### src/rtl/pipe_control.sv
// Pipelined MIPS main control: ID decode, ID/EX, EX/MEM and MEM/WB control
// registers, load-use stall detection, branch squash and saturating event counters.
module pipe_control #(
  parameter int ALUOP_W = 2,
  parameter int REG_W   = 5,
  parameter int CNT_W   = 16
) (
  input  logic               clk,
  input  logic               rst,
  input  logic               id_valid,
  input  logic [5:0]         id_op,
  input  logic [REG_W-1:0]   id_rs,
  input  logic [REG_W-1:0]   id_rt,
  input  logic               branch_taken,
  output logic [ALUOP_W+1:0] ex_ctrl,
  output logic [REG_W-1:0]   ex_rt,
  output logic [2:0]         mem_ctrl,
  output logic [1:0]         wb_ctrl,
  output logic               stall,
  output logic               ifid_flush,
  output logic               illegal_op,
  output logic [CNT_W-1:0]   stall_count,
  output logic [CNT_W-1:0]   flush_count
);

  localparam int EX_W = ALUOP_W + 2;

  localparam logic [5:0] OP_RTYPE = 6'b000000;
  localparam logic [5:0] OP_LW    = 6'b100011;
  localparam logic [5:0] OP_SW    = 6'b101011;
  localparam logic [5:0] OP_BEQ   = 6'b000100;
  localparam logic [5:0] OP_ADDI  = 6'b001000;
  localparam logic [5:0] OP_SLTI  = 6'b001010;

  logic [EX_W-1:0]  dec_ex_s;
  logic [2:0]       dec_m_s;
  logic [1:0]       dec_wb_s;
  logic             dec_illegal_s;
  logic             reads_rt_s;
  logic             hazard_s;
  logic             stall_s;

  logic [EX_W-1:0]  idex_ex_r;
  logic [2:0]       idex_m_r;
  logic [1:0]       idex_wb_r;
  logic [REG_W-1:0] idex_rt_r;
  logic             idex_illegal_r;
  logic [2:0]       exmem_m_r;
  logic [1:0]       exmem_wb_r;
  logic [1:0]       memwb_wb_r;
  logic [CNT_W-1:0] stall_count_r;
  logic [CNT_W-1:0] flush_count_r;

  // Opcode decode into EX/M/WB bundles; invalid slots decode to all-zero.
  always_comb begin
    dec_ex_s      = '0;
    dec_m_s       = 3'b000;
    dec_wb_s      = 2'b00;
    dec_illegal_s = 1'b0;
    reads_rt_s    = 1'b0;
    if (id_valid) begin
      case (id_op)
        OP_RTYPE: begin
          dec_ex_s   = {1'b1, ALUOP_W'(2'd2), 1'b0};
          dec_wb_s   = 2'b10;
          reads_rt_s = 1'b1;
        end
        OP_LW: begin
          dec_ex_s = {1'b0, ALUOP_W'(2'd0), 1'b1};
          dec_m_s  = 3'b010;
          dec_wb_s = 2'b11;
        end
        OP_SW: begin
          dec_ex_s   = {1'b0, ALUOP_W'(2'd0), 1'b1};
          dec_m_s    = 3'b001;
          reads_rt_s = 1'b1;
        end
        OP_BEQ: begin
          dec_ex_s   = {1'b0, ALUOP_W'(2'd1), 1'b0};
          dec_m_s    = 3'b100;
          reads_rt_s = 1'b1;
        end
        OP_ADDI: begin
          dec_ex_s = {1'b0, ALUOP_W'(2'd0), 1'b1};
          dec_wb_s = 2'b10;
        end
        OP_SLTI: begin
          dec_ex_s = {1'b0, ALUOP_W'(2'd3), 1'b1};
          dec_wb_s = 2'b10;
        end
        default: begin
          dec_illegal_s = 1'b1;
        end
      endcase
    end else begin
      dec_illegal_s = 1'b0;
    end
  end

  // Load-use detection against the load sitting in EX; a flush or reset masks the stall.
  always_comb begin
    hazard_s = id_valid && idex_m_r[1] && (idex_rt_r != '0) &&
               ((idex_rt_r == id_rs) || ((idex_rt_r == id_rt) && reads_rt_s));
    if (rst || branch_taken) begin
      stall_s = 1'b0;
    end else begin
      stall_s = hazard_s;
    end
  end

  // Control pipeline registers and saturating counters.
  always_ff @(posedge clk) begin
    if (rst) begin
      idex_ex_r      <= '0;
      idex_m_r       <= 3'b000;
      idex_wb_r      <= 2'b00;
      idex_rt_r      <= '0;
      idex_illegal_r <= 1'b0;
      exmem_m_r      <= 3'b000;
      exmem_wb_r     <= 2'b00;
      memwb_wb_r     <= 2'b00;
      stall_count_r  <= '0;
      flush_count_r  <= '0;
    end else begin
      if (branch_taken) begin
        idex_ex_r      <= '0;
        idex_m_r       <= 3'b000;
        idex_wb_r      <= 2'b00;
        idex_rt_r      <= '0;
        idex_illegal_r <= 1'b0;
        exmem_m_r      <= 3'b000;
        exmem_wb_r     <= 2'b00;
      end else if (stall_s) begin
        idex_ex_r      <= '0;
        idex_m_r       <= 3'b000;
        idex_wb_r      <= 2'b00;
        idex_rt_r      <= '0;
        idex_illegal_r <= 1'b0;
        exmem_m_r      <= idex_m_r;
        exmem_wb_r     <= idex_wb_r;
      end else begin
        idex_ex_r      <= dec_ex_s;
        idex_m_r       <= dec_m_s;
        idex_wb_r      <= dec_wb_s;
        idex_rt_r      <= id_valid ? id_rt : '0;
        idex_illegal_r <= dec_illegal_s;
        exmem_m_r      <= idex_m_r;
        exmem_wb_r     <= idex_wb_r;
      end
      // The branch itself is in MEM, so MEM/WB always advances.
      memwb_wb_r <= exmem_wb_r;
      if (stall_s && (stall_count_r != {CNT_W{1'b1}})) begin
        stall_count_r <= stall_count_r + CNT_W'(1);
      end else begin
        stall_count_r <= stall_count_r;
      end
      if (branch_taken && (flush_count_r != {CNT_W{1'b1}})) begin
        flush_count_r <= flush_count_r + CNT_W'(1);
      end else begin
        flush_count_r <= flush_count_r;
      end
    end
  end

  assign ex_ctrl     = idex_ex_r;
  assign ex_rt       = idex_rt_r;
  assign mem_ctrl    = exmem_m_r;
  assign wb_ctrl     = memwb_wb_r;
  assign illegal_op  = idex_illegal_r;
  assign stall       = stall_s;
  assign ifid_flush  = branch_taken;
  assign stall_count = stall_count_r;
  assign flush_count = flush_count_r;

endmodule

### config.mk
export PLATFORM = ihp-sg13g2
export DESIGN_NAME = pipe_control
export DESIGN_NICKNAME = d
export VERILOG_FILES = /design/src/rtl/pipe_control.sv
export SDC_FILE = /design/constraint.sdc
export NUM_CORES = 1
export LEC_CHECK = 0
export BUFFER_PORTS_ARGS = -buffer_cell sg13g2_buf_2
export CAP_MARGIN = 20
export CORE_ASPECT_RATIO = 1.2
export CORE_MARGIN = 17
export CORE_UTILIZATION = 35
export DETAILED_ROUTE_END_ITERATION = 6
export SYNTH_ARGS = -nofsm -noshare
export SYNTH_HDL_FRONTEND = slang
export SYNTH_SLANG_ARGS = --single-unit
### constraint.sdc
create_clock -name clk -period 1.7 [get_ports clk]
set_input_delay 0.17 -clock clk [delete_from_list [all_inputs] [get_ports clk]]
set_output_delay 0.17 -clock clk [all_outputs]
set_load 0.1 [all_outputs]
### ihp-sg13g2_excerpts/config.mk
# From ihp-sg13g2/config.mk (excerpt)
# A value set with ?= is a default, which the design's own settings replace.
export DONT_USE_CELLS += \
sg13g2_lgcp_1 \
sg13g2_sighold \
sg13g2_slgcp_1 \
sg13g2_dfrbp_2
export IO_PLACER_V ?= Metal2
export IO_PLACER_H ?= Metal3
export MIN_ROUTING_LAYER    ?= Metal2
export MAX_ROUTING_LAYER    ?= Metal5
### ihp-sg13g2_excerpts/tech.lef
# From ihp-sg13g2/lef/sg13g2_tech.lef (excerpt)
LAYER Metal1
  TYPE ROUTING ;
  DIRECTION HORIZONTAL ;
  PITCH 0.42 ;
  WIDTH 0.16 ;
END Metal1
LAYER Metal2
  TYPE ROUTING ;
  DIRECTION VERTICAL ;
  PITCH 0.48 ;
  WIDTH 0.20 ;
END Metal2
LAYER Metal3
  TYPE ROUTING ;
  DIRECTION HORIZONTAL ;
  PITCH 0.42 ;
  WIDTH 0.20 ;
END Metal3
LAYER Metal4
  TYPE ROUTING ;
  DIRECTION VERTICAL ;
  PITCH 0.48 ;
  WIDTH 0.20 ;
END Metal4
LAYER Metal5
  TYPE ROUTING ;
  DIRECTION HORIZONTAL ;
  PITCH 0.42 ;
  WIDTH 0.20 ;
END Metal5
# From ihp-sg13g2/lef/sg13g2_stdcell.lef (excerpt)
SITE CoreSite
  CLASS CORE ;
  SIZE 0.48 BY 3.78 ;
END CoreSite
### ihp-sg13g2_excerpts/setRC.tcl
# From ihp-sg13g2/setRC.tcl (excerpt)
# Resistance in kohm and capacitance in pF, per um of wire. Final timing uses extracted values instead.
set_layer_rc -layer Metal2 -resistance 2.53519E-03 -capacitance 1.69121E-04
set_layer_rc -layer Metal3 -resistance 1.54329E-03 -capacitance 1.82832E-04
set_layer_rc -layer Metal4 -resistance 6.31424E-04 -capacitance 1.66454E-04
set_layer_rc -layer Metal5 -resistance 6.84051E-04 -capacitance 8.57431E-05
set_wire_rc -signal -resistance 2.07259E-03 -capacitance 1.73072E-04
set_wire_rc -clock -resistance 2.48603E-03 -capacitance 1.44812E-04
### ihp-sg13g2_excerpts/cells.lib
/* Parts of the Liberty data used for synthesis and timing (excerpt, values as in the source). It
   holds, for a selection of cell families, the type with the most instances after synthesis of the
   first run. Some cells of the worst setup path after layout of the first run are included. Some of
   that path's arcs have their delay table, with only the index points near the path's slews and
   loads. Further tables are examples, with their first few index points only. Everything else is
   left out. */
/* ihp-sg13g2/lib/sg13g2_stdcell_typ_1p20V_25C.lib */
library (sg13g2_stdcell_typ_1p20V_25C) {
  delay_model : table_lookup;
  capacitive_load_unit (1,pf);
  leakage_power_unit : "1pW";
  time_unit : "1ns";
  voltage_unit : "1V";
  input_threshold_pct_fall : 50;
  input_threshold_pct_rise : 50;
  nom_temperature : 25;
  nom_voltage : 1.2;
  output_threshold_pct_fall : 50;
  output_threshold_pct_rise : 50;
  slew_lower_threshold_pct_fall : 20;
  slew_lower_threshold_pct_rise : 20;
  slew_upper_threshold_pct_fall : 80;
  slew_upper_threshold_pct_rise : 80;
  operating_conditions (sg13g2_stdcell_typ_1p20V_25C) {
    process : 1;
    temperature : 25;
    voltage : 1.2;
  }
  power_lut_template (POWER_7x7ds1) {
    variable_1 : input_transition_time;
    variable_2 : total_output_net_capacitance;
  }
  lu_table_template (TIMING_DELAY_7x7ds1) {
    variable_1 : input_net_transition;
    variable_2 : total_output_net_capacitance;
  }
  power_lut_template (passive_POWER_7x1ds1) {
    variable_1 : input_transition_time;
  }
  cell (sg13g2_a21oi_1) {
    area : 9.072;
    cell_leakage_power : 114.477;
    pin (Y) {
      direction : "output";
      function : "!((A1*A2)+B1)";
      max_capacitance : 0.3;
    }
    pin (A1) {
      direction : "input";
      capacitance : 0.00301392;
      rise_capacitance : 0.00298592;
      fall_capacitance : 0.00304192;
    }
    pin (A2) {
      direction : "input";
      capacitance : 0.00304949;
      rise_capacitance : 0.00309582;
      fall_capacitance : 0.00300316;
    }
    pin (B1) {
      direction : "input";
      capacitance : 0.00287829;
      rise_capacitance : 0.0029488;
      fall_capacitance : 0.00280779;
    }
  }
  cell (sg13g2_and2_2) {
    area : 10.8864;
    pin (X) {
      direction : "output";
      function : "(A*B)";
      max_capacitance : 0.6;
      timing () {
        related_pin : "B";
        timing_sense : positive_unate;
        timing_type : combinational;
        cell_fall (TIMING_DELAY_7x7ds1) {
          index_1 ("0.0966, 0.174");
          index_2 ("0.0468, 0.078");
          values ( \
            "0.179688, 0.215261", \
            "0.209803, 0.245501" \
          );
        }
      }
    }
    pin (A) {
      direction : "input";
      capacitance : 0.00253864;
      rise_capacitance : 0.00254264;
      fall_capacitance : 0.00253463;
    }
    pin (B) {
      direction : "input";
      capacitance : 0.00255322;
      rise_capacitance : 0.00261141;
      fall_capacitance : 0.00249503;
    }
  }
  cell (sg13g2_buf_4) {
    area : 14.5152;
    pin (X) {
      direction : "output";
      function : "A";
      max_capacitance : 1.2;
      timing () {
        related_pin : "A";
        timing_sense : positive_unate;
        timing_type : combinational;
        cell_rise (TIMING_DELAY_7x7ds1) {
          index_1 ("0.0186, 0.0966");
          index_2 ("0.0936, 0.156, 0.2592");
          values ( \
            "0.146472, 0.190494, 0.262318", \
            "0.189354, 0.233147, 0.305124" \
          );
        }
      }
    }
    pin (A) {
      direction : "input";
      capacitance : 0.00370215;
      rise_capacitance : 0.0038592;
      fall_capacitance : 0.00354511;
    }
  }
  cell (sg13g2_dfrbpq_1) {
    area : 48.9888;
    cell_leakage_power : 510.516;
    pin (Q) {
      direction : "output";
      function : "IQ";
      max_capacitance : 0.3;
      timing () {
        related_pin : "CLK";
        timing_sense : non_unate;
        timing_type : rising_edge;
        cell_fall (TIMING_DELAY_7x7ds1) {
          index_1 ("0.0186, 0.0966, 0.174");
          index_2 ("0.0234, 0.039");
          values ( \
            "0.209118, 0.243731", \
            "0.246853, 0.281603", \
            "0.272107, 0.306819" \
          );
        }
      }
    }
    pin (CLK) {
      direction : "input";
      capacitance : 0.00276968;
      rise_capacitance : 0.00296935;
      fall_capacitance : 0.00253673;
      internal_power () {
        rise_power (passive_POWER_7x1ds1) {
          index_1 ("0.0186, 0.0966, 0.174");
          values ( \
            "0.0110468, 0.0106605, 0.0106869" \
          );
        }
      }
    }
    pin (D) {
      direction : "input";
      capacitance : 0.00141962;
      rise_capacitance : 0.00140953;
      fall_capacitance : 0.00142972;
    }
    pin (RESET_B) {
      direction : "input";
      capacitance : 0.00508666;
      rise_capacitance : 0.00509659;
      fall_capacitance : 0.00507838;
    }
    ff (IQ,IQN) {
      clear : "RESET_B'";
      clocked_on : "CLK";
      next_state : "D";
    }
  }
  cell (sg13g2_nand3_1) {
    area : 9.072;
    cell_leakage_power : 87.1848;
    pin (Y) {
      direction : "output";
      function : "!(A*B*C)";
      max_capacitance : 0.3;
    }
    pin (A) {
      direction : "input";
      capacitance : 0.00287977;
      rise_capacitance : 0.00291574;
      fall_capacitance : 0.0028438;
    }
    pin (B) {
      direction : "input";
      capacitance : 0.00300949;
      rise_capacitance : 0.00311491;
      fall_capacitance : 0.00290407;
    }
    pin (C) {
      direction : "input";
      capacitance : 0.00297917;
      rise_capacitance : 0.00310025;
      fall_capacitance : 0.00285809;
    }
  }
  cell (sg13g2_nor2_1) {
    area : 7.2576;
    cell_leakage_power : 82.9235;
    pin (Y) {
      direction : "output";
      function : "!(A+B)";
      max_capacitance : 0.3;
      internal_power () {
        related_pin : "B";
        rise_power (POWER_7x7ds1) {
          index_1 ("0.0186, 0.0966, 0.174");
          index_2 ("0.001, 0.0234, 0.039");
          values ( \
            "0.00214703, 0.00254861, 0.00255102", \
            "0.00206685, 0.00230515, 0.00233929", \
            "0.00221496, 0.00228389, 0.00230219" \
          );
        }
      }
    }
    pin (A) {
      direction : "input";
      capacitance : 0.00304068;
      rise_capacitance : 0.00301218;
      fall_capacitance : 0.00306918;
    }
    pin (B) {
      direction : "input";
      capacitance : 0.00291906;
      rise_capacitance : 0.00299277;
      fall_capacitance : 0.00284534;
    }
  }
  cell (sg13g2_nor4_1) {
    area : 10.8864;
    pin (Y) {
      direction : "output";
      function : "!(A+B+C+D)";
      max_capacitance : 0.3;
      timing () {
        related_pin : "A";
        timing_sense : negative_unate;
        timing_type : combinational;
        cell_rise (TIMING_DELAY_7x7ds1) {
          index_1 ("0.0186, 0.0966");
          index_2 ("0.001, 0.0234");
          values ( \
            "0.11587, 0.382602", \
            "0.141161, 0.408673" \
          );
        }
      }
    }
    pin (A) {
      direction : "input";
      capacitance : 0.00298675;
      rise_capacitance : 0.0029524;
      fall_capacitance : 0.00302109;
    }
    pin (B) {
      direction : "input";
      capacitance : 0.003003;
      rise_capacitance : 0.00299387;
      fall_capacitance : 0.00301212;
    }
    pin (C) {
      direction : "input";
      capacitance : 0.00297233;
      rise_capacitance : 0.00298617;
      fall_capacitance : 0.00295848;
    }
    pin (D) {
      direction : "input";
      capacitance : 0.00283259;
      rise_capacitance : 0.00292446;
      fall_capacitance : 0.00274073;
    }
  }
}
# Cells and area after synthesis of the first run, for the excerpt's cell types
[synth_cells_by_type] cell_type="dfrbpq_1" n=54 area_um2=2645.4
[synth_cells_by_type] cell_type="nor2_1" n=35 area_um2=254.0
[synth_cells_by_type] cell_type="nand3_1" n=23 area_um2=208.7
[synth_cells_by_type] cell_type="a21oi_1" n=18 area_um2=163.3
[synth_cells_by_type] cell_type="nor4_1" n=8 area_um2=87.1
[synth_cells_by_type] cell_type="buf_4" n=2 area_um2=29.0
[synth_cells_by_type] cell_type="types not in the excerpt (25)" n=145 area_um2=1513.2
[synth_cells_by_type] cell_type="total" n=285 area_um2=4900.7

# Cell delays on the worst setup path of the routed design of the first run
# Extracted parasitics: loads include the wires, and delays are computed at the effective capacitance, not at the whole load.
[layout_path_start] path_type="reg-to-output" launch_clock_arrival_ns=0.2294
[layout_path_arcs] cell_type="dfrbpq_1" arc="CLK to Q" edges="rise to fall" input_wire_delay_ns=0.0000 input_transition_ns=0.0465 fanout=4 output_load_pF=0.0244 cell_delay_ns=0.2245 t_out_ns=0.4539
[layout_path_arcs] cell_type="xor2_1" arc="A to X" edges="fall to fall" input_wire_delay_ns=0.0004 input_transition_ns=0.0807 fanout=1 output_load_pF=0.0040 cell_delay_ns=0.1191 t_out_ns=0.5735
[layout_path_arcs] cell_type="nor4_1" arc="A to Y" edges="fall to rise" input_wire_delay_ns=0.0000 input_transition_ns=0.0525 fanout=1 output_load_pF=0.0040 cell_delay_ns=0.1628 t_out_ns=0.7363
[layout_path_arcs] cell_type="nand3_1" arc="A to Y" edges="rise to fall" input_wire_delay_ns=0.0000 input_transition_ns=0.1303 fanout=3 output_load_pF=0.0144 cell_delay_ns=0.1699 t_out_ns=0.9062
[layout_path_arcs] cell_type="and2_2" arc="B to X" edges="fall to fall" input_wire_delay_ns=0.0002 input_transition_ns=0.1507 fanout=8 output_load_pF=0.0500 cell_delay_ns=0.2040 t_out_ns=1.1104
[layout_path_arcs] cell_type="nor2_2" arc="B to Y" edges="fall to rise" input_wire_delay_ns=0.0003 input_transition_ns=0.0888 fanout=1 output_load_pF=0.0051 cell_delay_ns=0.0643 t_out_ns=1.1750
[layout_path_arcs] cell_type="buf_4" arc="A to X" edges="rise to rise" input_wire_delay_ns=0.0000 input_transition_ns=0.0509 fanout=1 output_load_pF=0.1036 cell_delay_ns=0.1701 t_out_ns=1.3451
[layout_capture] t_arrival_ns=1.3470 required_ns=1.5300 setup_slack_ns=0.1830

==> results.md, run 1 <==
- The flow inserted 0 tap cells.
- The max-cap check violation count is 0.
- The total design power is around 0.0023 W.
- After synthesis, the most frequently instantiated cells are 54 x dfrbpq_1, 35 x nor2_1, 23 x nand3_1.
- The via count of the first global-routing pass came to about 2300.
- In this run, flip-flops and latches consume 74.5% of the power.
- The first global-routing pass estimated between 10000 and 15000 um of wire.
- Summed over all nets, the switching power comes to ~0.00036 W.
- The startpoint identified for the worst hold timing path is id_rt[4].
- The cell internal power dissipation is between 0.0015 and 0.002 W.
- The flow ran to the end, and the final reports show no timing, DRC or antenna violations.
- The total of warnings raised by yosys is 1.
- The worst register-to-register path ends at stall_count[9].
- The sum of Metal4 wire segment lengths after detailed routing is roughly 120 um.
- The most instantiated flip-flop cell in the synthesis netlist is dfrbpq_1.
- The clock tree root driver cell is buf_4.
- Setup violations remaining at the end of the flow were counted as 0.
- The hold violation count in the final report is 0.
- For this run, the share of the core covered by cells in the final layout is between 40% and 50%.
- The max-fanout violation count was 0.
- The antenna diode count is 0.
- The total iterations of the first detailed-routing run is 4.
- The share of final-layout standard cells stronger than drive strength 1 is about a fifth.
- The nature of the critical path endpoint is an output pin.
- The number of hold-repair buffers added at the cts stage is 0.
- The path with the worst hold slack has its endpoint at ex_rt[4].
- The TritonCTS buffer count is 9.
- The slack of the critical path is approximately 0.18 ns.
- Synthesis inferred 54 register bits.
- The library cell with the highest instance count after synthesis is dfrbpq_1.
- The number of cells on the worst reg-to-reg path is 5.
- The share of the cycle needed by the critical path after routing is about nine tenths.
- The clock sink count is 54.
- For this design the static power due to leakage is between 400 and 500 nW.
- VDD sags by at most ~3.6 mV.
- The number of vias in the routed layout is 2200.
- For this run, global-route usage on Metal3 was measured as just over 8%.
- The Metal2 routing resource usage after global routing is between 10% and 20%.
- The post-route Metal2 wirelength is between 4000 and 5000 um.
- The I/O pin count is between 60 and 70.
- The global routing usage on Metal4 is 0%.
- Setup repair after global routing left no endpoint under its margin.
- In the post-synthesis netlist, the biggest area contributors are dfrbpq_1 54%, nor2_1 5.2%, nand3_1 4.3%, xor2_1 4.1%, a21oi_1 3.3%.
- At the end of the flow, the number of nets in the layout was between 400 and 500.
- The worst-case clock skew is between 0.006 and 0.007 ns.
- The post-route minimum period is about 1.5 ns.
- The clock latency of the later-clocked register in the worst-skew pair is approximately 0.24 ns.
- The starting density of the core is between 30% and 40%.
- Data on the critical path arrives at its endpoint at 1.35 ns.
- Setup slack on the worst reg-to-reg path comes out at 0.24 ns.
- The critical setup path kind is reg2out.
- The part of the Yosys area used for sequential elements is roughly 54%.
- Summing every instance area after synthesis gives 0.00490 sq mm.
- The DRC violation total after the first TritonRoute iteration is approximately 160.
- The required time of the worst setup path is ~1.5 ns.
- Counting along the longest clock path gives a buffer depth of 2.
- The part of the power in combinational logic is between 5 and 6%.
- From synthesis to final layout, the design area changed by 23.7%.
- The aggregate routed wire length is 8930 um.
- At the placement stage, the worst setup path has a slack of approximately 0.22 ns.
- The routed wire length per instance is about 21 um.
- The number of antenna violations at the first check in global routing came to 0.
- The worst-margin pin slew is between 0.3 and 0.4 ns.
- The fraction of power spent switching nets is 15.7%.
- The number of post-CTS setup repair buffers is 0.
- The worst setup path is launched from a register.
- For this design the ratio of total power to cell area is around 380 mW/mm^2.
- Metal2 is the most crowded layer.
- The global-route usage over all layers is 5.49%.
- The area of the die is approximately 0.023 sq mm.
- The final count of pins violating max slew is 0.
- The beginning of the worst register-to-register path is stall_count[0].
- The standard-cell row count is 33.
- The height of the chip is between 150 and 200 um.
- The fraction of post-synthesis cell area in the top cell type by area is a little over half.
- After synthesis, the netlist uses 31 different library cells.
- The maximum fanout encountered on the critical timing path is 8.
- The instance count of the mapped netlist is roughly 290.
- After filler insertion, the fill cell instance count of the layout stands at between 800 and 900.
- After detailed routing, the number of remaining DRC violations is 0.
- The number of cells on the worst hold path is 2.
- In this run the tightest slew margin relative to its limit is approximately 85%.
- The congestion estimate from routability-driven global placement came to ~0.54.
- The quantity of gates resized following cts is 0.
- The clock-pin slew reported for the worst setup and hold paths after clock tree synthesis is 0.05 ns.
- The post-route setup TNS is 0 ns.
- TritonCTS built the clock tree.
- The clock share of power is between 20% and 30%.
- Once detail routing completed, the nets flagged for antenna violations numbered 0.
- Entering global routing, the biggest net connects 9 pins.
- The HPWL after detailed placement is ~7100 um.
- The count of buffers from port buffering is a little under 70.
- The mean number of vias per cell is around 5.3.
- Global routing finished with a remaining overflow of 0.
- In this run the horizontal extent of the chip is around 140 um.
- Wire segments on Metal3 add up to between 3000 and 4000 um in the final route.
- In this run the number of H-tree levels came out at 3.
- Summed over all instances, the cell type with the most area after synthesis is dfrbpq_1.
- The synthesized area per cell is ~17 sq um.
- The area of the core is ~0.013 sq mm.
- Based on the critical path, the design can be clocked at up to roughly 0.66 GHz.
- In this run the worst hold path is classified as in2reg.
-- worst max-delay path: stages (launching register included) --
cell	delay, ns
dfrbpq_1	0.22
xor2_1	0.12
nor4_1	0.16
nand3_1	0.17
and2_2	0.20
nor2_2	0.06
buf_4	0.17
-- flip-flops by register name, indices dropped and copies added (netlist names), 2 cells and up --
register     count
mem_ctrl         3
idex_wb_r        2
flush_count     16
stall_count     16
idex_m_r         3
ex_ctrl          4
ex_rt            5
wb_ctrl          2
exmem_wb_r       2
-- power groups by stage --
stage                     clock [W]  sequential, W  combinational [W]
after floorplan                   0        0.00178          0.0000547
after global placement            0        0.00175           0.000119
after detailed placement          0        0.00175           0.000120
after CTS                  0.000499        0.00172           0.000121
after global routing       0.000545        0.00172           0.000135
final                      0.000470        0.00173           0.000122
-- through the flow --
stage | cell area [sq um] | cells | hold slack (ns)
2_1_floorplan | 5290 | 338 | 0.230
6_report | 6060 | 418 | 0.0909
3_3_place_gp | 5910 | 407 | 0.247
3_5_place_dp | 5910 | 407 | 0.248
5_1_grt | 6060 | 418 | 0.0620
4_1_cts | 6050 | 418 | 0.0748
-- final cells by class --
cell class | instances | area (sq um) | share of cell area (%)
repair buffers | 78 | 711 | 11.7
tie cells | 54 | 392 | 6.47
clock buffers | 9 | 131 | 2.16
inverters | 18 | 98.0 | 1.62
flip-flops and latches | 54 | 2650 | 43.7
clock inverters | 2 | 10.9 | 0.180
multi-input cells | 203 | 2070 | 34.2
-- routing by layer --
layer,share of wire (%),up-vias
Metal4,1.3,0
Metal2,55,945
Metal5,0,-
Metal1,-,1234
Metal3,43,21
-- logic make-up (layout without fill, tap and decap cells) --
kind of cell              after synthesis  count (layout)  share of synthesized area (%)
DFF                                    54              54                           54.0
muxes                                   6               6                           2.22
xor gates and xnor gates               20              20                           5.92
and+or+nand+nor                       144             144                           27.1
buffers and inverters                  27             107                           3.70
other                                   1              54                          0.148
AOI/OAI and AO/OA                      33              33                           6.92
-- worst max path at each step --
stage	end	from	slack [ns]
after global routing	stall	ex_rt[0]	0.004
after CTS	stall	ex_rt[0]	0.06
after floorplan	stall	ex_rt[0]	0.1
after global placement	stall_count[10]	stall_count[0]	0.24
after detailed placement	stall_count[1]	id_op[1]	0.22
final	stall	ex_rt[0]	0.18
-- cells in the final DEF (no fill, tap or decap) --
cell type / Yosys / routed
inv_1: 18 / 20
nand2_1: 17 / 17
nor2_1: 35 / 34
tiehi: 1 / 54
a221oi_1: 3 / 3
nor3_1: 17 / 17
buf_8: 0 / 1
or3_1: 1 / 1
buf_4: 2 / 10
a21oi_1: 18 / 18
o21ai_1: 5 / 5
buf_1: 5 / 9
and2_2: 0 / 1
nand2b_1: 2 / 2
nor4_1: 8 / 8
buf_2: 2 / 67
mux2_1: 6 / 6
nand3_1: 23 / 23
nor2_2: 2 / 3
xnor2_1: 6 / 6
nand2_2: 1 / 1
xor2_1: 14 / 14
a21o_1: 6 / 6
nand4_1: 4 / 4
nand3b_1: 1 / 1
nor4_2: 4 / 4
and4_1: 2 / 2
and3_1: 1 / 1
dfrbpq_1: 54 / 54
nor2b_1: 5 / 5
a22oi_1: 1 / 1
or4_1: 3 / 3
and2_1: 18 / 17
Note: power is estimated with default switching activity, not from simulation.
==> run 2: changes to the inputs <==
==> constraint.sdc (replaced) <==
create_clock -name clk -period 1.7 [get_ports clk]
set_input_delay 0.34 -clock clk [delete_from_list [all_inputs] [get_ports clk]]
set_output_delay 0.34 -clock clk [all_outputs]
set_load 0.1 [all_outputs]
==> results.md, run 2 (synthesis results as in run 1) <==
- The number of vias in the routed layout came to 2145 (was 2200).
- The height of the chip came to 164 um (unchanged).
- The required time of the worst setup path is 1.36 ns (was 1.53 ns).
- The setup slack of the most critical reg-to-reg path is 0.21 ns (was 0.24 ns).
- The critical register-to-register path endpoint is stall_count[1] (was stall_count[9]).
- The critical setup path kind is reg2out (unchanged).
- The maximum fanout encountered on the critical timing path is 4 (was 8).
- The final routed DRC violation total is 0 (unchanged).
- The number of failing setup endpoints in the final timing report is 0 (unchanged).
- The max-cap check violation count is 0 (unchanged).
- The clock latency of the later-clocked register in the worst-skew pair is 0.24 ns (about the same).
- The maximum number of pins on one net before global-route repair is 9 (unchanged).
- The depth of the worst register-to-register path is 9 (was 5).
- The tapcell count was 0 (unchanged).
- The hold violation count in the final report is 0 (unchanged).
- The antenna diode count came to 0 (unchanged).
- The DRC violation total after the first TritonRoute iteration is 126 (was 156).
- The TritonCTS buffer count came to 9 (unchanged).
- The HPWL after detailed placement is 7020 um (was 7110 um).
- The total of fill cells in the finished design is 849 (was 814).
- Outcome: completed (unchanged).
- The signal arrival time at the worst endpoint was 1.22 ns (was 1.35 ns).
- The standard-cell row count came to 33 (unchanged).
- The clock tree root driver cell is buf_4 (unchanged).
- The worst-margin pin slew is 0.325 ns (was 0.372 ns).
- The startpoint type of the worst setup path is a register (unchanged).
- The clock tree from TritonCTS is done (unchanged).
- The max-fanout violation count is 0 (unchanged).
- The aggregate routed wire length was 8850 um (was 8930 um).
- The kind of path behind the tightest hold check was reg2reg (was in2reg).
- The share of final-layout standard cells stronger than drive strength 1 was 21.8% (was 20.8%).
- The power density over the cells is 383 mW/mm^2 (about the same).
- The starting density of the core is 36.5% (unchanged).
- The beginning of the worst register-to-register path is ex_rt[1] (was stall_count[0]).
- The number of cells on the worst hold path is 1 (was 2).
- The width of the die is 142 um (unchanged).
- The largest vdd supply drop came to 2.34 mV (was 3.64 mV).
- The post-route worst hold slack is 0.259 ns (was 0.0909 ns).
- Most used cells in the layout excluding fill and tap cells: 68 x buf_2, 54 x tiehi, 49 x dfrbpq_1 (was 67 x buf_2, 54 x dfrbpq_1, 54 x tiehi).
- The peak clock frequency supported by timing is 0.641 GHz (was 0.659 GHz).
- The placer congestion estimate is 0.540 (was 0.537).
- The mean number of vias per cell is 5.04 (was 5.26).
- The I/O pin count was 69 (unchanged).
- The post-route Metal2 wirelength was 5060 um (was 4940 um).
- The remaining global-route overflow came to 0 (unchanged).
- The worst slew slack as a fraction of its limit is 87.0% (was 85.2%).
- The maximum buffer depth of the clock tree is 2 (unchanged).
- The clock sink count is 54 (unchanged).
- The final count of pins violating max slew came to 0 (unchanged).
- The number of H-tree branching levels came to 3 (unchanged).
- The static leakage is 471 nW (was 480 nW).
- The number of antenna violations at the first check in global routing is 0 (unchanged).
- The routed wire length per instance is 20.8 um (was 21.4 um).
- The area of the die is 0.0232 sq mm (unchanged).
- The share of the cycle needed by the critical path after routing is 91.7% (was 89.2%).
- The startpoint of the tightest hold check path is idex_m_r[0] (was id_rt[4]).
- The global-route wire length before repair is 13700 um (was 14300 um).
- The Metal3 routed wirelength was 3720 um (was 3880 um).
- The number of hold-repair buffers added at the cts stage was 0 (unchanged).
- The area of the core is 0.0134 sq mm (unchanged).
- The post-route setup TNS is 0 ns (unchanged).
- The remaining antenna violation count after routing is 0 (unchanged).
- The clock-pin slew reported for the worst setup and hold paths after clock tree synthesis is 0.05 ns (about the same).
- The sum of Metal4 wire segment lengths after detailed routing is 59 um (was 120 um).
- The via count of the first global-routing pass is 2209 (was 2260).
- Setup repair after global routing missed its margin: no (unchanged).
- The area added between synthesis and finish is 25.5% (was 23.7%).
- The commonest non-fill, non-tap cell in the layout is buf_2 (unchanged).
- The global-route usage over all layers is 5.28% (was 5.49%).
- The worst hold path endpoint is mem_ctrl[0] (was ex_rt[4]).
- The count of buffers from port buffering was 68 (unchanged).
- The worst-case clock skew was 0.00484 ns (was 0.00643 ns).
- The total iterations of the first detailed-routing run is 4 (unchanged).
- The number of nets at the end of the flow is 441 (was 438).
- The post-route minimum period was 1.56 ns (was 1.52 ns).
- The nature of the critical path endpoint is an output pin (unchanged).
run 2: changes by cell type in the layout (fill, tap and decap cells not counted):
cell,change
buf_1,+7
buf_16,+1
buf_2,+1
buf_8,-1
dfrbpq_1,-5
dfrbpq_2,+5
run 2: per-stage QoR:
stage	power (W)	instance area [sq um]	cells	setup WS [ns]	util (%)
final	0.00236	6150	426	0.141	45.9
after global routing	0.00244	6150	426	0.00727	45.9
after CTS	0.00238	6130	424	0.0130	45.7
after detailed placement	0.00187	5960	408	0.0611	44.4
after global placement	0.00187	5960	408	0.0752	44.4
after floorplan	0.00183	5300	338	0.107	-
run 2: metal layers:
layer | vias to the layer above | GRT usage [%] | part of all wire [%]
Metal5 | - | 0 | 0
Metal4 | 0 | 0 | 0.67
Metal3 | 16 | 7.96 | 42
Metal2 | 888 | 13.8 | 57
Metal1 | 1241 | - | -
run 2: worst max path at each step:
stage | startpoint | endpoint | cells past startpoint
global route | ex_rt[1] | stall | 6
detailed placement | id_op[1] | stall_count[11] | 8
finish | ex_rt[1] | stall | 6
global placement | id_op[1] | stall_count[11] | 8
floorplan | stall_count[0] | stall_count[9] | 5
CTS | ex_rt[1] | stall | 6
run 2: cell type report:
| type | count | area, sq um | share of cell area [%] |
|---|---|---|---|
| Tie cell | 54 | 392 | 6.37 |
| Multi-Input combinational cell | 203 | 2070 | 33.7 |
| Clock buffer | 14 | 167 | 2.71 |
| Clock inverter | 2 | 10.9 | 0.177 |
| Timing Repair Buffer | 81 | 757 | 12.3 |
| Sequential cell | 54 | 2650 | 43.2 |
| Inverter | 18 | 98.0 | 1.59 |
run 2: worst max-delay path, stage by stage (launching register included):
cell,delay (ns)
dfrbpq_2,0.21
xor2_1,0.11
nor4_1,0.16
nand3_1,0.16
and2_2,0.13
nor2_2,0.09
buf_16,0.12
run 2: what timing repair did:
action	4_1_cts	5_1_grt
endpoints found under the setup margin	0	1
setup buffers	0	2
resized for setup	0	1
run 2: power breakdown:
group / total [W] / switching [W] / internal [W]
Clock: 0.000506 / 0.000274 / 0.000232
Combinational: 0.000122 / 0.0000873 / 0.0000350
Sequential: 0.00173 / 0.00000542 / 0.00172
==> run 3: changes to the inputs <==
--- a/config.mk
+++ b/config.mk
@@ -11,4 +11,5 @@
 export CORE_MARGIN = 17
 export CORE_UTILIZATION = 35
+export CTS_BUF_LIST = sg13g2_buf_16
 export DETAILED_ROUTE_END_ITERATION = 6
 export SYNTH_ARGS = -nofsm -noshare
==> constraint.sdc (replaced) <==
create_clock -name clk -period 1.7 [get_ports clk]
set_input_delay 0.17 -clock clk [delete_from_list [all_inputs] [get_ports clk]]
set_output_delay 0.17 -clock clk [all_outputs]
set_load 0.1 [all_outputs]
==> results.md, run 3 (synthesis results as in run 1) <==
- The height of the chip is 164 um (unchanged).
- The total iterations of the first detailed-routing run came to 4 (unchanged).
- The largest delay contributor family on the critical path is simple AND/OR/NAND/NOR gates (unchanged).
- The mean number of vias per cell is 5.31 (was 5.04).
- The global-route usage over all layers was 5.52% (was 5.28%).
- The total design power is 0.00300 W (was 0.00236 W).
- The startpoint type of the worst setup path is a register (unchanged).
- The clock-pin slew reported for the worst setup and hold paths after clock tree synthesis is 0.02 ns (was 0.05 ns).
- The clock sink count is 54 (unchanged).
- The signal arrival time at the worst endpoint is 1.35 ns (was 1.22 ns).
- The number of post-CTS setup repair buffers was 0 (unchanged).
- The share of the cycle needed by the critical path after routing is 89.4% (was 91.7%).
- The remaining antenna violation count after routing is 0 (unchanged).
- The clock latency of the later-clocked register in the worst-skew pair is 0.16 ns (was 0.24 ns).
- The max-fanout violation count is 0 (unchanged).
- The critical setup path kind is reg2out (unchanged).
- CP cell instances: xor2_1, nor4_1, nand3_1, and2_1, nor2_2, buf_2 (was xor2_1, nor4_1, nand3_1, and2_2, nor2_2, buf_16).
- The power density over the cells is 474 mW/mm^2 (was 383 mW/mm^2).
- The worst hold path endpoint is ex_rt[2] (was mem_ctrl[0]).
- The static leakage is 472 nW (was 471 nW).
- The maximum buffer depth of the clock tree is 2 (unchanged).
- The critical register-to-register path endpoint is stall_count[11] (was stall_count[1]).
- The largest incremental delay on the critical path was 0.23 ns (was 0.21 ns).
- The maximum fanout encountered on the critical timing path is 8 (was 4).
- The global-route wire length before repair came to 14400 um (was 13700 um).
- The via count of the first global-routing pass is 2263 (was 2209).
- The remaining global-route overflow is 0 (unchanged).
- The final count of pins violating max slew is 0 (unchanged).
- The maximum number of pins on one net before global-route repair is 9 (unchanged).
- The width of the die was 142 um (unchanged).
- The worst-case clock skew was 0.00227 ns (was 0.00484 ns).
- The worst slew slack as a fraction of its limit was 86.1% (was 87.0%).
- The number of buffer and inverter stages on the critical path is 1 (unchanged).
- The number of hold-repair buffers added at the cts stage is 0 (unchanged).
- The count of placed standard cells in the final layout, fillers left out is 418 (was 426).
- The area of the die is 0.0232 sq mm (unchanged).
- The tapcell count was 0 (unchanged).
- The aggregate routed wire length is 8980 um (was 8850 um).
- Outcome: completed (unchanged).
- The beginning of the worst register-to-register path is stall_count[0] (was ex_rt[1]).
- The number of nets at the end of the flow is 438 (was 441).
- The post-route minimum period is 1.52 ns (was 1.56 ns).
- The largest vdd supply drop is 2.61 mV (was 2.34 mV).
- The I/O pin count came to 69 (unchanged).
- The number of failing setup endpoints in the final timing report is 0 (unchanged).
- The standard-cell row count came to 33 (unchanged).
- The area added between synthesis and finish is 29.2% (was 25.5%).
- The area of the core is 0.0134 sq mm (unchanged).
- The routed wire length per instance was 21.5 um (was 20.8 um).
- The cell type of the slowest stage on the worst timing path is and2_1 (was dfrbpq_2).
- The share of final-layout standard cells stronger than drive strength 1 was 20.6% (was 21.8%).
- The TritonCTS buffer count came to 9 (unchanged).
- The antenna diode count was 0 (unchanged).
- The hold violation count in the final report is 0 (unchanged).
- The final routed DRC violation total is 0 (unchanged).
- The quantity of gates resized following cts is 0 (unchanged).
- The number of cells on the worst hold path is 2 (was 1).
- The clock tree root driver cell is buf_16 (was buf_4).
- The count of buffers from port buffering is 68 (unchanged).
- The worst-margin pin slew is 0.348 ns (was 0.325 ns).
- The startpoint of the tightest hold check path is id_rt[2] (was idex_m_r[0]).
- The nature of the critical path endpoint is an output pin (unchanged).
- The peak clock frequency supported by timing came to 0.658 GHz (was 0.641 GHz).
- The number of antenna violations at the first check in global routing is 0 (unchanged).
- The required time of the worst setup path is 1.53 ns (was 1.36 ns).
- The number of placed instances with taps included is 407 (was 408).
- The max-cap check violation count was 0 (unchanged).
- Most used cells in the layout excluding fill and tap cells: 68 x buf_2, 54 x dfrbpq_1, 54 x tiehi (was 68 x buf_2, 54 x tiehi, 49 x dfrbpq_1).
- The number of H-tree branching levels is 3 (unchanged).
- The placer congestion estimate is 0.537 (was 0.540).
- The commonest non-fill, non-tap cell in the layout is buf_2 (unchanged).
- The DRC violation total after the first TritonRoute iteration is 153 (was 126).
- The post-route setup TNS is 0 ns (unchanged).
- The depth of the worst register-to-register path is 6 (was 9).
- The setup slack of the most critical reg-to-reg path is 0.24 ns (was 0.21 ns).
- The HPWL after detailed placement came to 7110 um (was 7020 um).
- The kind of path behind the tightest hold check is in2reg (was reg2reg).
- The starting density of the core is 36.5% (unchanged).
- The clock tree from TritonCTS is done (unchanged).
- The number of vias in the routed layout is 2220 (was 2145).
- Setup repair after global routing missed its margin: no (unchanged).
[run 3: final cells by class]
| type | count | area (sq um) |
|---|---|---|
| Sequential cell | 54 | 2650 |
| Fill cell | 796 | 7080 |
| Multi-Input combinational cell | 203 | 2070 |
| Clock inverter | 2 | 10.9 |
| Timing Repair Buffer | 78 | 706 |
| Clock buffer | 9 | 408 |
| Inverter | 18 | 98.0 |
| Tie cell | 54 | 392 |
[run 3: how the worst max path moves through the flow]
stage / startpoint / end / slack [ns] / cells past startpoint
after floorplan: ex_rt[0] / stall / 0.1 / 6
after CTS: ex_rt[0] / stall / 0.15 / 6
after global routing: ex_rt[0] / stall / 0.02 / 6
final: ex_rt[0] / stall / 0.18 / 6
after detailed placement: id_op[1] / stall_count[1] / 0.22 / 8
after global placement: stall_count[0] / stall_count[10] / 0.24 / 6
[run 3: per-stage QoR]
stage                     hold WS, ns  area, sq um  util (%)  setup WS [ns]
after global routing            0.161         6330      47.2         0.0175
final                           0.169         6330      47.2          0.179
after detailed placement        0.248         5910      44.1          0.217
after global placement          0.247         5910      44.1          0.237
after CTS                       0.155         6330      47.2          0.150
after floorplan                 0.230         5290         -         0.0983
[run 3: layer usage]
metal	wire [um]	share of wire, %	GRT usage (%)	vias to the layer above
Metal1	-	-	-	1234
Metal3	3900	43	8.33	32
Metal2	4950	55	14.4	954
Metal4	126	1.4	0	0
Metal5	0	0	0	-
[run 3: where the power goes]
part	internal (W)	switching, W
Clock	0.000773	0.000365
Sequential	0.00173	0.00000557
Combinational	0.0000342	0.0000880
Total	0.00254	0.000459
